File: src/rtl/ksa_pipe.sv
// ksa_pipe: three-stage Kogge-Stone adder/subtractor
// with valid/ready handshake and global stall.
module ksa_pipe #(
  parameter int WIDTH = 16
) (
  input  logic             clk,
  input  logic             rst,
  input  logic             in_valid,
  output logic             in_ready,
  input  logic [WIDTH-1:0] a,
  input  logic [WIDTH-1:0] b,
  input  logic             cin,
  input  logic             sub,
  output logic             out_valid,
  input  logic             out_ready,
  output logic [WIDTH-1:0] sum,
  output logic             cout,
  output logic             ovf,
  output logic             zero
);

  localparam int LVL = $clog2(WIDTH);

  logic             stall;
  logic             take;
  logic [WIDTH-1:0] bx;
  logic [WIDTH-1:0] g0;
  logic [WIDTH-1:0] p0;
  logic             c0;

  logic             v1;
  logic [WIDTH-1:0] g1;
  logic [WIDTH-1:0] p1;
  logic             cz1;

  logic             v2;
  logic [WIDTH-1:0] c2;
  logic [WIDTH-1:0] p2;
  logic             cz2;

  logic [WIDTH-1:0] gg;
  logic [WIDTH-1:0] pp;
  logic [WIDTH-1:0] gn;
  logic [WIDTH-1:0] pn;
  logic [WIDTH-1:0] s3;

  assign stall    = out_valid && !out_ready;
  assign in_ready = !stall;
  assign take     = in_valid && in_ready;

  // operand conditioning and bitwise generate/propagate
  always_comb begin
    bx    = sub ? ~b : b;
    c0    = sub ? 1'b1 : cin;
    p0    = a ^ bx;
    g0    = a & bx;
    g0[0] = (a[0] & bx[0]) | (p0[0] & c0);
  end

  // log-depth prefix tree; gg[i] ends as carry out of bit i
  always_comb begin
    gg = g1;
    pp = p1;
    gn = g1;
    pn = p1;
    for (int k = 0; k < LVL; k++) begin
      gn = gg;
      pn = pp;
      for (int i = 0; i < WIDTH; i++) begin
        if (i >= (1 << k)) begin
          gn[i] = gg[i] | (pp[i] & gg[i - (1 << k)]);
          pn[i] = pp[i] & pp[i - (1 << k)];
        end
      end
      gg = gn;
      pp = pn;
    end
  end

  // final sum from propagate and shifted-in carries
  always_comb begin
    s3 = p2 ^ {c2[WIDTH-2:0], cz2};
  end

  // stage 1: capture g/p only on acceptance
  always_ff @(posedge clk or posedge rst) begin
    if (rst) begin
      v1  <= 1'b0;
      g1  <= '0;
      p1  <= '0;
      cz1 <= 1'b0;
    end else if (!stall) begin
      v1 <= take;
      if (take) begin
        g1  <= g0;
        p1  <= p0;
        cz1 <= c0;
      end
    end
  end

  // stage 2: register prefix carries
  always_ff @(posedge clk or posedge rst) begin
    if (rst) begin
      v2  <= 1'b0;
      c2  <= '0;
      p2  <= '0;
      cz2 <= 1'b0;
    end else if (!stall) begin
      v2  <= v1;
      c2  <= gg;
      p2  <= p1;
      cz2 <= cz1;
    end
  end

  // stage 3: register sum and flags
  always_ff @(posedge clk or posedge rst) begin
    if (rst) begin
      out_valid <= 1'b0;
      sum       <= '0;
      cout      <= 1'b0;
      ovf       <= 1'b0;
      zero      <= 1'b0;
    end else if (!stall) begin
      out_valid <= v2;
      sum       <= s3;
      cout      <= c2[WIDTH-1];
      ovf       <= c2[WIDTH-1] ^ c2[WIDTH-2];
      zero      <= ~|s3;
    end
  end

endmodule

File: config.mk
export PLATFORM = asap7
export DESIGN_NAME = ksa_pipe
export DESIGN_NICKNAME = d
export VERILOG_FILES = /design/src/rtl/ksa_pipe.sv
export SDC_FILE = /design/constraint.sdc
export NUM_CORES = 1
export LEC_CHECK = 0
export BUFFER_PORTS_ARGS = -buffer_cell BUFx4_ASAP7_75t_R
export CAP_MARGIN = 20
export CORE_UTILIZATION = 45
export CORNER = BC
export DETAILED_ROUTE_END_ITERATION = 16
export PLACE_DENSITY = 0.65
export SYNTH_ARGS = -nofsm -noshare
export SYNTH_HDL_FRONTEND = slang
export SYNTH_SLANG_ARGS = --single-unit
File: constraint.sdc
# times in ps, capacitances in fF
create_clock -name clk -period 200 [get_ports clk]
set_input_delay 20 -clock clk [delete_from_list [all_inputs] [get_ports clk]]
set_output_delay 20 -clock clk [all_outputs]
set_load 5 [all_outputs]
**Word-level counts from Yosys, hierarchy flattened**

Cells that the tools add are included.

- Mux-type cells: 2
- Bitwise logic cells: 141
- Reductions and logical operators: 7

Operators by type and width:

| kind | number |
|---|---|
| 1-bit AND | 85 |
| 1-bit OR | 50 |
| 16-bit XOR | 2 |
| 16-bit AND | 1 |
| 16-bit two-way mux | 1 |
| 16-bit inverter | 1 |
| 16-bit OR reduction | 1 |
| 1-bit logical NOT | 3 |
| 1-bit logical AND | 2 |
| 2-bit AND reduction | 1 |
| 1-bit two-way mux | 1 |
| 1-bit inverter | 1 |
| 1-bit XOR | 1 |

- Register bits after elaboration: 88
- Bits of input ports: 38
- Output and inout port bits: 21
- Logic and storage cells: 163

**Logic depth before layout (Yosys ltp)**

Gate-level depths: netlist of run 1.

- Word-level depth: 8
- Depth in mapped cells: 7
- Depth with buffers taken out: 5

**Worst setup path after synthesis of run 1**

Ideal clock, no wire load.

- Kind: register to register
- From: register p1[3]
- To: register c2[11]
- Library setup time: 15.1 ps
- Arrival: 168.7 ps
- Data required time: 184.9 ps
- Path slack: 16.2 ps
- Cell stages (with the launch flop): 6
- Path buffers: 0
- Period minus slack after synthesis: 183.8 ps
- Cell sequence: DFFASRHQNx1 -> OA21x2 -> OA33x2 -> AND3x1 -> OR5x1 -> NAND2x1

- Cells in the longest elaborated chain, start to end: 5
- Elaborated cells on any way between the ends: 7
- Classes of those cells: bitwise (7)

RTL lines:

| element | line | source |
|---|---|---|
| start, declared | 33 | `logic [WIDTH-1:0] p1;` |
| start signal, assigned | 96 | `p1 <= p0;` |
| 1-bit AND, on equally long branches | 71, 72 |  |
| 1-bit OR or 1-bit AND (tied branches) | 71 | `gn[i] = gg[i] \| (pp[i] & gg[i - (1 << k)]);` |
| 1-bit OR * | 71 |  |
| 1-bit AND * | 71 |  |
| 1-bit OR * | 71 |  |
| end signal, assigned | 111 | `c2 <= gg;` |
| end, declared | 37 | `logic [WIDTH-1:0] c2;` |

Mark *: on every way between the ends. The rest lies on a longest branch, timed or not.
A chain may end at the register's enable or synchronous reset.

**Worst setup path after layout of run 1**

- From: register out_valid
- To: output port in_ready

- Cells in the longest elaborated chain, start to end: 2

RTL lines:

| element | line | source |
|---|---|---|
| start, declared | 14 | `output logic out_valid,` |
| start signal, assigned | 126 | `out_valid <= v2;` |
| 1-bit logical AND | 47 | `assign stall = out_valid && !out_ready;` |
| 1-bit logical NOT | - |  |
| end, declared | 9 | `output logic in_ready,` |

Every way passes these cells.

==> results of run 1 <==
-- Yosys cell counts (all sizes together) --
| library cell | number | area (um^2) |
|---|---|---|
| OR5 | 3 | 0.3499 |
| AOI21 | 43 | 5.016 |
| OR3 | 11 | 0.9623 |
| OR4 | 5 | 0.5103 |
| AOI221 | 2 | 0.4082 |
| AO21 | 23 | 2.012 |
| OR2 | 22 | 1.925 |
| TIEHI | 1 | 0.04374 |
| AND3 | 6 | 0.5395 |
| INV | 40 | 1.750 |
| AND2 | 28 | 2.449 |
| AO221 | 1 | 0.1458 |
| NOR2 | 17 | 1.487 |
| OA211 | 7 | 0.8165 |
| NAND2 | 6 | 0.5249 |
| OA21 | 53 | 5.409 |
| XNOR2 | 31 | 4.972 |
| OA221 | 1 | 0.2333 |
| OAI21 | 4 | 0.4666 |
| BUF | 23 | 1.750 |
| XOR2 | 18 | 2.887 |
| OA33 | 1 | 0.1458 |
| DFFASRHQN | 88 | 33.36 |
-- per-stage QoR --
step           hold WS (ps)  std cells  worst slack [ps]  cell area [um^2]  utilization
6_report             -12.29        695             8.165             83.62       0.5614
5_1_grt              0.3724        695             2.070             83.62       0.5614
4_1_cts             0.01051        687             4.798             83.00       0.5573
3_5_place_dp          36.93        667             16.81             80.92       0.5433
3_3_place_gp          36.30        667             19.36             80.92       0.5433
2_1_floorplan         32.70        521             16.18             71.97            -
-- routing by layer --
metal / wire, um / track usage / vias to the layer above
M6: 0 / 0 / 0
M1: - / - / 1675
M4: 81 / 0.01778 / 33
M3: 585 / 0.1471 / 166
M7: 0 / 0 / -
M2: 483 / 0.1685 / 2404
M5: 36 / 0.02670 / 0
-- sequential cells by signal, indices dropped and copies added (netlist names) --
signal	flops
ovf	1
g1	16
out_valid	1
v1	1
cz2	1
v2	1
sum	16
c2	16
zero	1
cz1	1
cout	1
p2	16
p1	16
-- logic make-up after synthesis --
group | Yosys count | share of synthesized area
AO/OA/AOI/OAI | 135 | 0.2150
other | 1 | 0.0006417
flip-flops | 88 | 0.4894
AND/OR/NAND/NOR | 98 | 0.1283
XOR/XNOR | 49 | 0.1153
buffers and inverters | 63 | 0.05134
-- final cells by class --
type	instances	area, um^2	area share
multi-input combinational	282	31.26	0.3738
sequential	88	33.36	0.3990
timing repair buffer	92	9.185	0.1099
tie	88	3.849	0.04603
inverter	40	1.779	0.02127
clock buffer	15	1.560	0.01866
tap	90	2.624	0.03139
-- power by group through the flow --
stage | sequential, mW | combinational (mW) | clock [mW]
after floorplan | 1.16 | 1.10 | 0
after global placement | 1.17 | 1.38 | 0
after detailed placement | 1.17 | 1.39 | 0
after CTS | 1.15 | 1.40 | 0.387
after global routing | 1.17 | 1.46 | 0.405
final | 1.15 | 1.40 | 0.382
-- worst max-delay path: stages (launching register included) --
cell and delay, ps:
DFFASRHQNx1 46, NOR2x1 17, INVx2 14, BUFx12f 18
BUFx4 25
-- timing repair --
action	in CTS	in global routing
hold buffers	3	6
hold endpoints to repair	3	6
setup buffers	1	2
cloned	1	0
resized for setup	2	0
endpoints found under the setup margin	1	1
-- worst min-delay path by stage --
stage                     slack [ps]         to  depth (start not counted)
after floorplan                   33     g1[10]                          3
after global placement            36  out_valid                          1
after detailed placement          37  out_valid                          1
after CTS                       0.01     g1[13]                          4
after global routing             0.4      g1[3]                          4
final                            -12    sum[13]                          3
==> impl_metrics.ini, run 1 <==
[run_status]
status = finished, violations left
violations = hold timing

[route]
detail_route.first_pass.iterations = 3
detailroute.via_count = 4278
drt_drc_violations_left = 0
drt_wl_total_um = 1187
antenna_violating_nets_left = 0
drt_iter0_drc = 79
route.detailed.vias_per_inst = 6.155
routed_wire_length_per_instance_um = 1.708

[floorplanning]
pin_count = 59
fp-row-count = 45
full_die_area_um2 = 204.7
floorplan.initialDensity = 0.4577
coreArea_um2 = 148.9
die-height_um = 14.31
die_width_um = 14.31

[worst_setup_path]
crit_path_start = out_valid
timing.reg2reg.setup_slack_ps = 11
worst-endpoint-required_ps = 180
r2r-end = g1[7]
cp_max_fo = 22
r2r_start = out_valid
path_class = flip-flop to output port
worst_setup_path_start_kind = flip-flop
r2r_cells = 7
timing.critical_path.to_type = output port
endpoint_arrival_time_on_the_critical_path_ps = 172
setup.worst_path.end = in_ready

[cts]
clk_transition_reported_paths_ps = 19
cts.sinks = 88
root_buffer = BUFx4
clock_tree.htree_level_count = 3
clk_latency_ps = 47
cts-buffers-inserted = 9
tritoncts_clock_tree = done
cts.path.max_buffers = 2

[power]
p_int_mw = 1.929
power.share.combinational = 0.477
leakage_nw = 43.29
p_sw_frac = 0.3422
power_mw = 2.933
irDropWorstVdd_v = 0.007602
p_switching_mw = 1.004
power_per_cell_area_nw_per_um2 = 35080
power.clock.fraction = 0.130
power_frac_seq = 0.393

[layout]
nFillCells = 798
insertedDiodeCount = 0
drive_gt1_frac = 0.4479
syn_to_final_growth_pct = 22.67
mostFrequentLayoutCells = DFFASRHQNx1, TIEHIx1, BUFx4, OA21x2, AOI21x1
num-nets-final = 639

[timing]
fin_crit_ps = 191.8
hold_viol = 6
whs_ps = -12.29
fmax_ghz = 5.213
clock_skew_ps = 3.049
setup_viol = 0
final_cycle_share = 0.9592
maxSlewViolCount = 0
tightest_slew_ps = 220.0
unrepaired_setup_endpoints_after_global_routing = false
slew_headroom = 0.3125
fin_setup_tns_ps = 0

[synthesis]
synth_seq_cells = 88
synth_area_um2 = 68.16
synth_cells = 434
yosys.cell_types.count = 25
synth.yosys.seq_area_share = 0.4894
synth-warning-count = 1
post_synth.cell_area_avg_um2 = 0.1571

[placement]
io_buffer_count = 58
gp_congestion = 0.5344
detailedPlacementHpwl_um = 882.9

[hold_path]
worst_hold_path_type = input port to asynchronous set/reset pin

[global_routing]
maximum_number_of_pins_on_one_net_before_global_route_repair = 89
globalRouteOverflowTotal = 0
groute.usage.overall = 0.07349
first_global_vias = 4108
grt_pass1_wl_um = 1967

[job]
drv_cap = 0
(Power assumes the default switching activity.)
==> run 2, diff against run 1 <==
==> constraint.sdc (replaced) <==
# times in ps, capacitances in fF
create_clock -name clk -period 200 [get_ports clk]
set_input_delay 40 -clock clk [delete_from_list [all_inputs] [get_ports clk]]
set_output_delay 40 -clock clk [all_outputs]
set_load 5 [all_outputs]
==> run 2 against run 1 <==
Effect of this change: the flow now finishes without violations; first-iteration DRC count is 1.3% higher; utilization increased by 0.17 points; clock power grew 2%; total power increased by 0.77%; clock skew is 0.53 ps higher; register-to-register slack lost 2 ps; critical path type unchanged; non-clock buffer count shrank 2; critical path depth is the same; wire length up 0.93%; sequential share of layout area down 0.12 points; flip-flop and latch count stayed put.
==> impl_metrics.ini, run 2 (synthesis gave the netlist of run 1 again) <==
[layout]
nFillCells = 808
insertedDiodeCount = 0
finalCoreUtilization = 0.5631
num-nets-final = 637
final_cell_area_um2 = 83.86
drive_gt1_frac = 0.4470
syn_to_final_growth_pct = 23.04
mostFrequentLayoutCells = DFFASRHQNx1, TIEHIx1, BUFx4, OA21x2, AOI21x1

[power]
p_switching_mw = 1.021
power_per_cell_area_nw_per_um2 = 35240
power.share.combinational = 0.478
irDropWorstVdd_v = 0.007725
p_sw_frac = 0.3455
power_frac_seq = 0.389
power.clock.fraction = 0.132
p_int_mw = 1.934
leakage_nw = 43.81

[route]
drt_drc_violations_left = 0
detail_route.first_pass.iterations = 3
drt_iter0_drc = 80
drt_wl_total_um = 1198
route.detailed.vias_per_inst = 6.311
antenna_violating_nets_left = 0
routed_wire_length_per_instance_um = 1.726
detailroute.via_count = 4380

[hold_path]
worst_hold_path_type = input port to asynchronous set/reset pin

[floorplanning]
floorplan.initialDensity = 0.4577
pin_count = 59
full_die_area_um2 = 204.7
coreArea_um2 = 148.9
fp-row-count = 45
die-height_um = 14.31
die_width_um = 14.31

[cts]
clk_latency_ps = 48
clock_tree.htree_level_count = 3
clk_transition_reported_paths_ps = 18
cts.sinks = 88
cts-buffers-inserted = 9
root_buffer = BUFx4
cts.path.max_buffers = 2
tritoncts_clock_tree = done

[worst_setup_path]
path_class = flip-flop to output port
r2r_start = out_valid
setup.worst_path.end = in_ready
timing.reg2reg.setup_slack_ps = 9
worst_setup_path_start_kind = flip-flop
r2r_cells = 7
cp_max_fo = 5
r2r-end = g1[3]
endpoint_arrival_time_on_the_critical_path_ps = 154
worst-endpoint-required_ps = 160
timing.critical_path.to_type = output port
crit_path_start = out_valid

[global_routing]
groute.usage.overall = 0.07349
first_global_vias = 4108
grt_pass1_wl_um = 1980
maximum_number_of_pins_on_one_net_before_global_route_repair = 56
globalRouteOverflowTotal = 0

[timing]
setup_viol = 0
fin_setup_tns_ps = 0
unrepaired_setup_endpoints_after_global_routing = false
final_cycle_share = 0.9692
slew_headroom = 0.7532
hold_viol = 0
maxSlewViolCount = 0
fmax_ghz = 5.159
fin_crit_ps = 193.8
tightest_slew_ps = 78.98
clock_skew_ps = 3.579

[placement]
io_buffer_count = 58
detailedPlacementHpwl_um = 914.1
gp_congestion = 0.5444
place_area_um2 = 81.06

[job]
drv_cap = 0

[run_status]
status = finished clean
run 2: worst min path at each step:
stage / start / endpoint / slack [ps] / depth (start not counted)
floorplan: v2 / out_valid / 36 / 1
global placement: v2 / out_valid / 37 / 1
detailed placement: v2 / out_valid / 38 / 1
CTS: rst / sum[13] / 8 / 2
global route: rst / sum[13] / 8 / 2
finish: rst / sum[13] / 9 / 2
run 2: routing by layer:
metal / track usage / vias up / wire length (um)
M7: 0 / - / 0
M6: 0 / 0 / 0
M5: 0.02591 / 0 / 36
M4: 0.01797 / 31 / 81
M3: 0.1447 / 168 / 592
M2: 0.1718 / 2509 / 488
M1: - / 1672 / -
run 2: per-stage QoR:
step	hold WS [ps]	setup slack, ps	cells	total power, mW
finish	8.546	6.156	694	2.956
global route	7.773	0.1675	694	3.051
CTS	8.377	3.414	688	2.956
detailed placement	37.62	13.65	668	2.558
global placement	37.19	14.89	668	2.544
floorplan	35.57	16.18	521	2.257
run 2: timing repair:
action,in CTS,in global routing
endpoints found under the setup margin,1,1
setup buffers,3,5
pin swaps,1,1
resized for setup,5,0
hold buffers,0,0
cloned,1,1
run 2: power by group through the flow:
stage / clock, mW / combinational (mW) / sequential, mW
2_1_floorplan: 0 / 1.10 / 1.16
6_report: 0.391 / 1.41 / 1.15
4_1_cts: 0.395 / 1.41 / 1.15
5_1_grt: 0.412 / 1.47 / 1.17
3_3_place_gp: 0 / 1.38 / 1.17
3_5_place_dp: 0 / 1.39 / 1.17
run 2: final cells by class:
type                    count  area [um^2]  area share
clock buffers              14        1.443     0.01721
tie cells                  88        3.849     0.04590
inverters                  40        1.793     0.02138
repair buffers             90        9.375      0.1118
multi-input cells         282        31.26      0.3727
clock inverters             2       0.1604    0.001912
flip-flops and latches     88        33.36      0.3978
well taps                  90        2.624     0.03129
run 2: critical path, stage by stage (launching register included):
cell	delay [ps]
DFFASRHQNx1	46
NOR2x1	17
INVx3	12
BUFx12f	15
BUFx12f	13
==> run 3, diff against run 2 <==
Clock period 200 ps to 230 ps, I/O delays scaled along.
==> run 3 against run 2 <==
Effect of this change: die area is the same; highest routed layer unchanged; cell area shrank 2.3%; via count shrank 4.5%; total power shrank 15%; wire length shrank 4.6%; combinational power shrank 18%; critical path depth is the same.
==> impl_metrics.ini, run 3 (synthesis gave the netlist of run 1 again) <==
[power]
power.clock.fraction = 0.133
p_int_mw = 1.648
p_switching_mw = 0.8639
leakage_nw = 41.95
p_sw_frac = 0.3439
irDropWorstVdd_v = 0.006121
power_per_cell_area_nw_per_um2 = 30670
power.share.combinational = 0.461
power_frac_seq = 0.406

[cts]
clock_tree.htree_level_count = 3
cts-buffers-inserted = 9
cts.sinks = 88
root_buffer = BUFx4
clk_transition_reported_paths_ps = 18
tritoncts_clock_tree = done
cts-hold-fix-buffers = 0
cts.path.max_buffers = 2
clk_latency_ps = 48

[timing]
fin_setup_tns_ps = 0
fin_crit_ps = 223.1
setup_viol = 0
clock_skew_ps = 3.263
slew_headroom = 0.6257
tightest_slew_ps = 119.8
whs_ps = 21.11
unrepaired_setup_endpoints_after_global_routing = false
final_cycle_share = 0.9698
hold_viol = 0
fmax_ghz = 4.483
maxSlewViolCount = 0

[route]
drt_iter0_drc = 95
antenna_violating_nets_left = 0
drt_drc_violations_left = 0
detail_route.first_pass.iterations = 4
wl_m2_um = 472
detailroute.via_count = 4182
drt_wl_total_um = 1143
routed_wire_length_per_instance_um = 1.696
detailroute.wirelength.m3_um = 546
route.m4.wl_um = 85
route.detailed.vias_per_inst = 6.205

[layout]
mostFrequentLayoutCells = DFFASRHQNx1, TIEHIx1, BUFx4, OA21x2, AOI21x1
nFillCells = 804
layoutNonFillerInstCount = 674
drive_gt1_frac = 0.4281
syn_to_final_growth_pct = 20.17
num-nets-final = 618
insertedDiodeCount = 0

[worst_setup_path]
timing.reg2reg.setup_slack_ps = 24
path_class = flip-flop to output port
r2r_start = out_valid
r2r_cells = 5
cp_max_fo = 26
worst_setup_path_start_kind = flip-flop
timing.critical_path.to_type = output port
r2r-end = c2[15]
worst-endpoint-required_ps = 184
endpoint_arrival_time_on_the_critical_path_ps = 177

[floorplanning]
full_die_area_um2 = 204.7
fp-row-count = 45
floorplan.initialDensity = 0.4577
die-height_um = 14.31
pin_count = 59
die_width_um = 14.31
coreArea_um2 = 148.9

[global_routing]
groute.usage.overall = 0.07191
globalRouteOverflowTotal = 0
maximum_number_of_pins_on_one_net_before_global_route_repair = 56
grt_pass1_wl_um = 1931
first_global_vias = 4027

[run_status]
status = finished clean

[job]
drv_cap = 0

[placement]
detailedPlacementHpwl_um = 887.2
gp_congestion = 0.5522
dp.cells = 658
io_buffer_count = 58

[hold_path]
worst_hold_path_type = input port to asynchronous set/reset pin
## run 3: cell types whose count changed in the layout (fill, tap and decap cells not counted), sizes merged
cell | before | now
BUF | 104 | 86
INV | 42 | 40
## run 3: critical path, cell delays in order, from the launching register on
cell and delay, ps:
DFFASRHQNx1 46, NOR2x1 17, INVx2 12, BUFx6f 22, BUFx4f 22
## run 3: worst max-delay path by stage
stage                          from  endpoint  slack, ps
after global routing      out_valid  in_ready          2
after floorplan                 rst     c2[0]         24
final                     out_valid  in_ready          7
after detailed placement      p1[3]    c2[11]         39
after global placement    out_ready  in_ready         41
after CTS                 out_valid  in_ready          2
## run 3: power by group through the flow
stage               clock (mW)  sequential, mW  combinational (mW)
floorplan                    0            1.01               0.956
global placement             0            1.03                1.15
detailed placement           0            1.04                1.16
CTS                      0.339            1.02                1.17
global route             0.355            1.04                1.21
finish                   0.334            1.02                1.16
## run 3: layout make-up
type	count	area [um^2]	share of cell area
sequential	88	33.36	0.4073
tap	90	2.624	0.03204
clock buffer	15	1.560	0.01905
multi-input combinational	282	31.26	0.3816
inverter	40	1.779	0.02172
timing repair buffer	71	7.480	0.09131
tie	88	3.849	0.04699
## run 3: stage by stage
stage	util	worst slack, ps	total power, mW	instance area (um^2)
floorplan	-	23.81	1.966	71.97
global placement	0.5388	40.61	2.187	80.25
detailed placement	0.5388	38.89	2.199	80.25
CTS	0.5499	1.923	2.527	81.90
global route	0.5500	2.402	2.600	81.91
finish	0.5500	6.946	2.512	81.91
## run 3: timing repair
action / 4_1_cts / 5_1_grt
pin swaps: 0 / 0
resized for setup: 0 / 1
setup endpoints to repair: 1 / 1
cloned: 0 / 0
setup buffers: 1 / 0
## run 3: layer usage
| metal | up-vias | GRT usage | part of all wire |
|---|---|---|---|
| M1 | 1633 | - | - |
| M4 | 35 | 0.02237 | 0.074 |
| M5 | 0 | 0.02571 | 0.034 |
| M6 | 0 | 0 | 0 |
| M2 | 2325 | 0.1692 | 0.41 |
| M7 | - | 0 | 0 |
| M3 | 189 | 0.1366 | 0.48 |
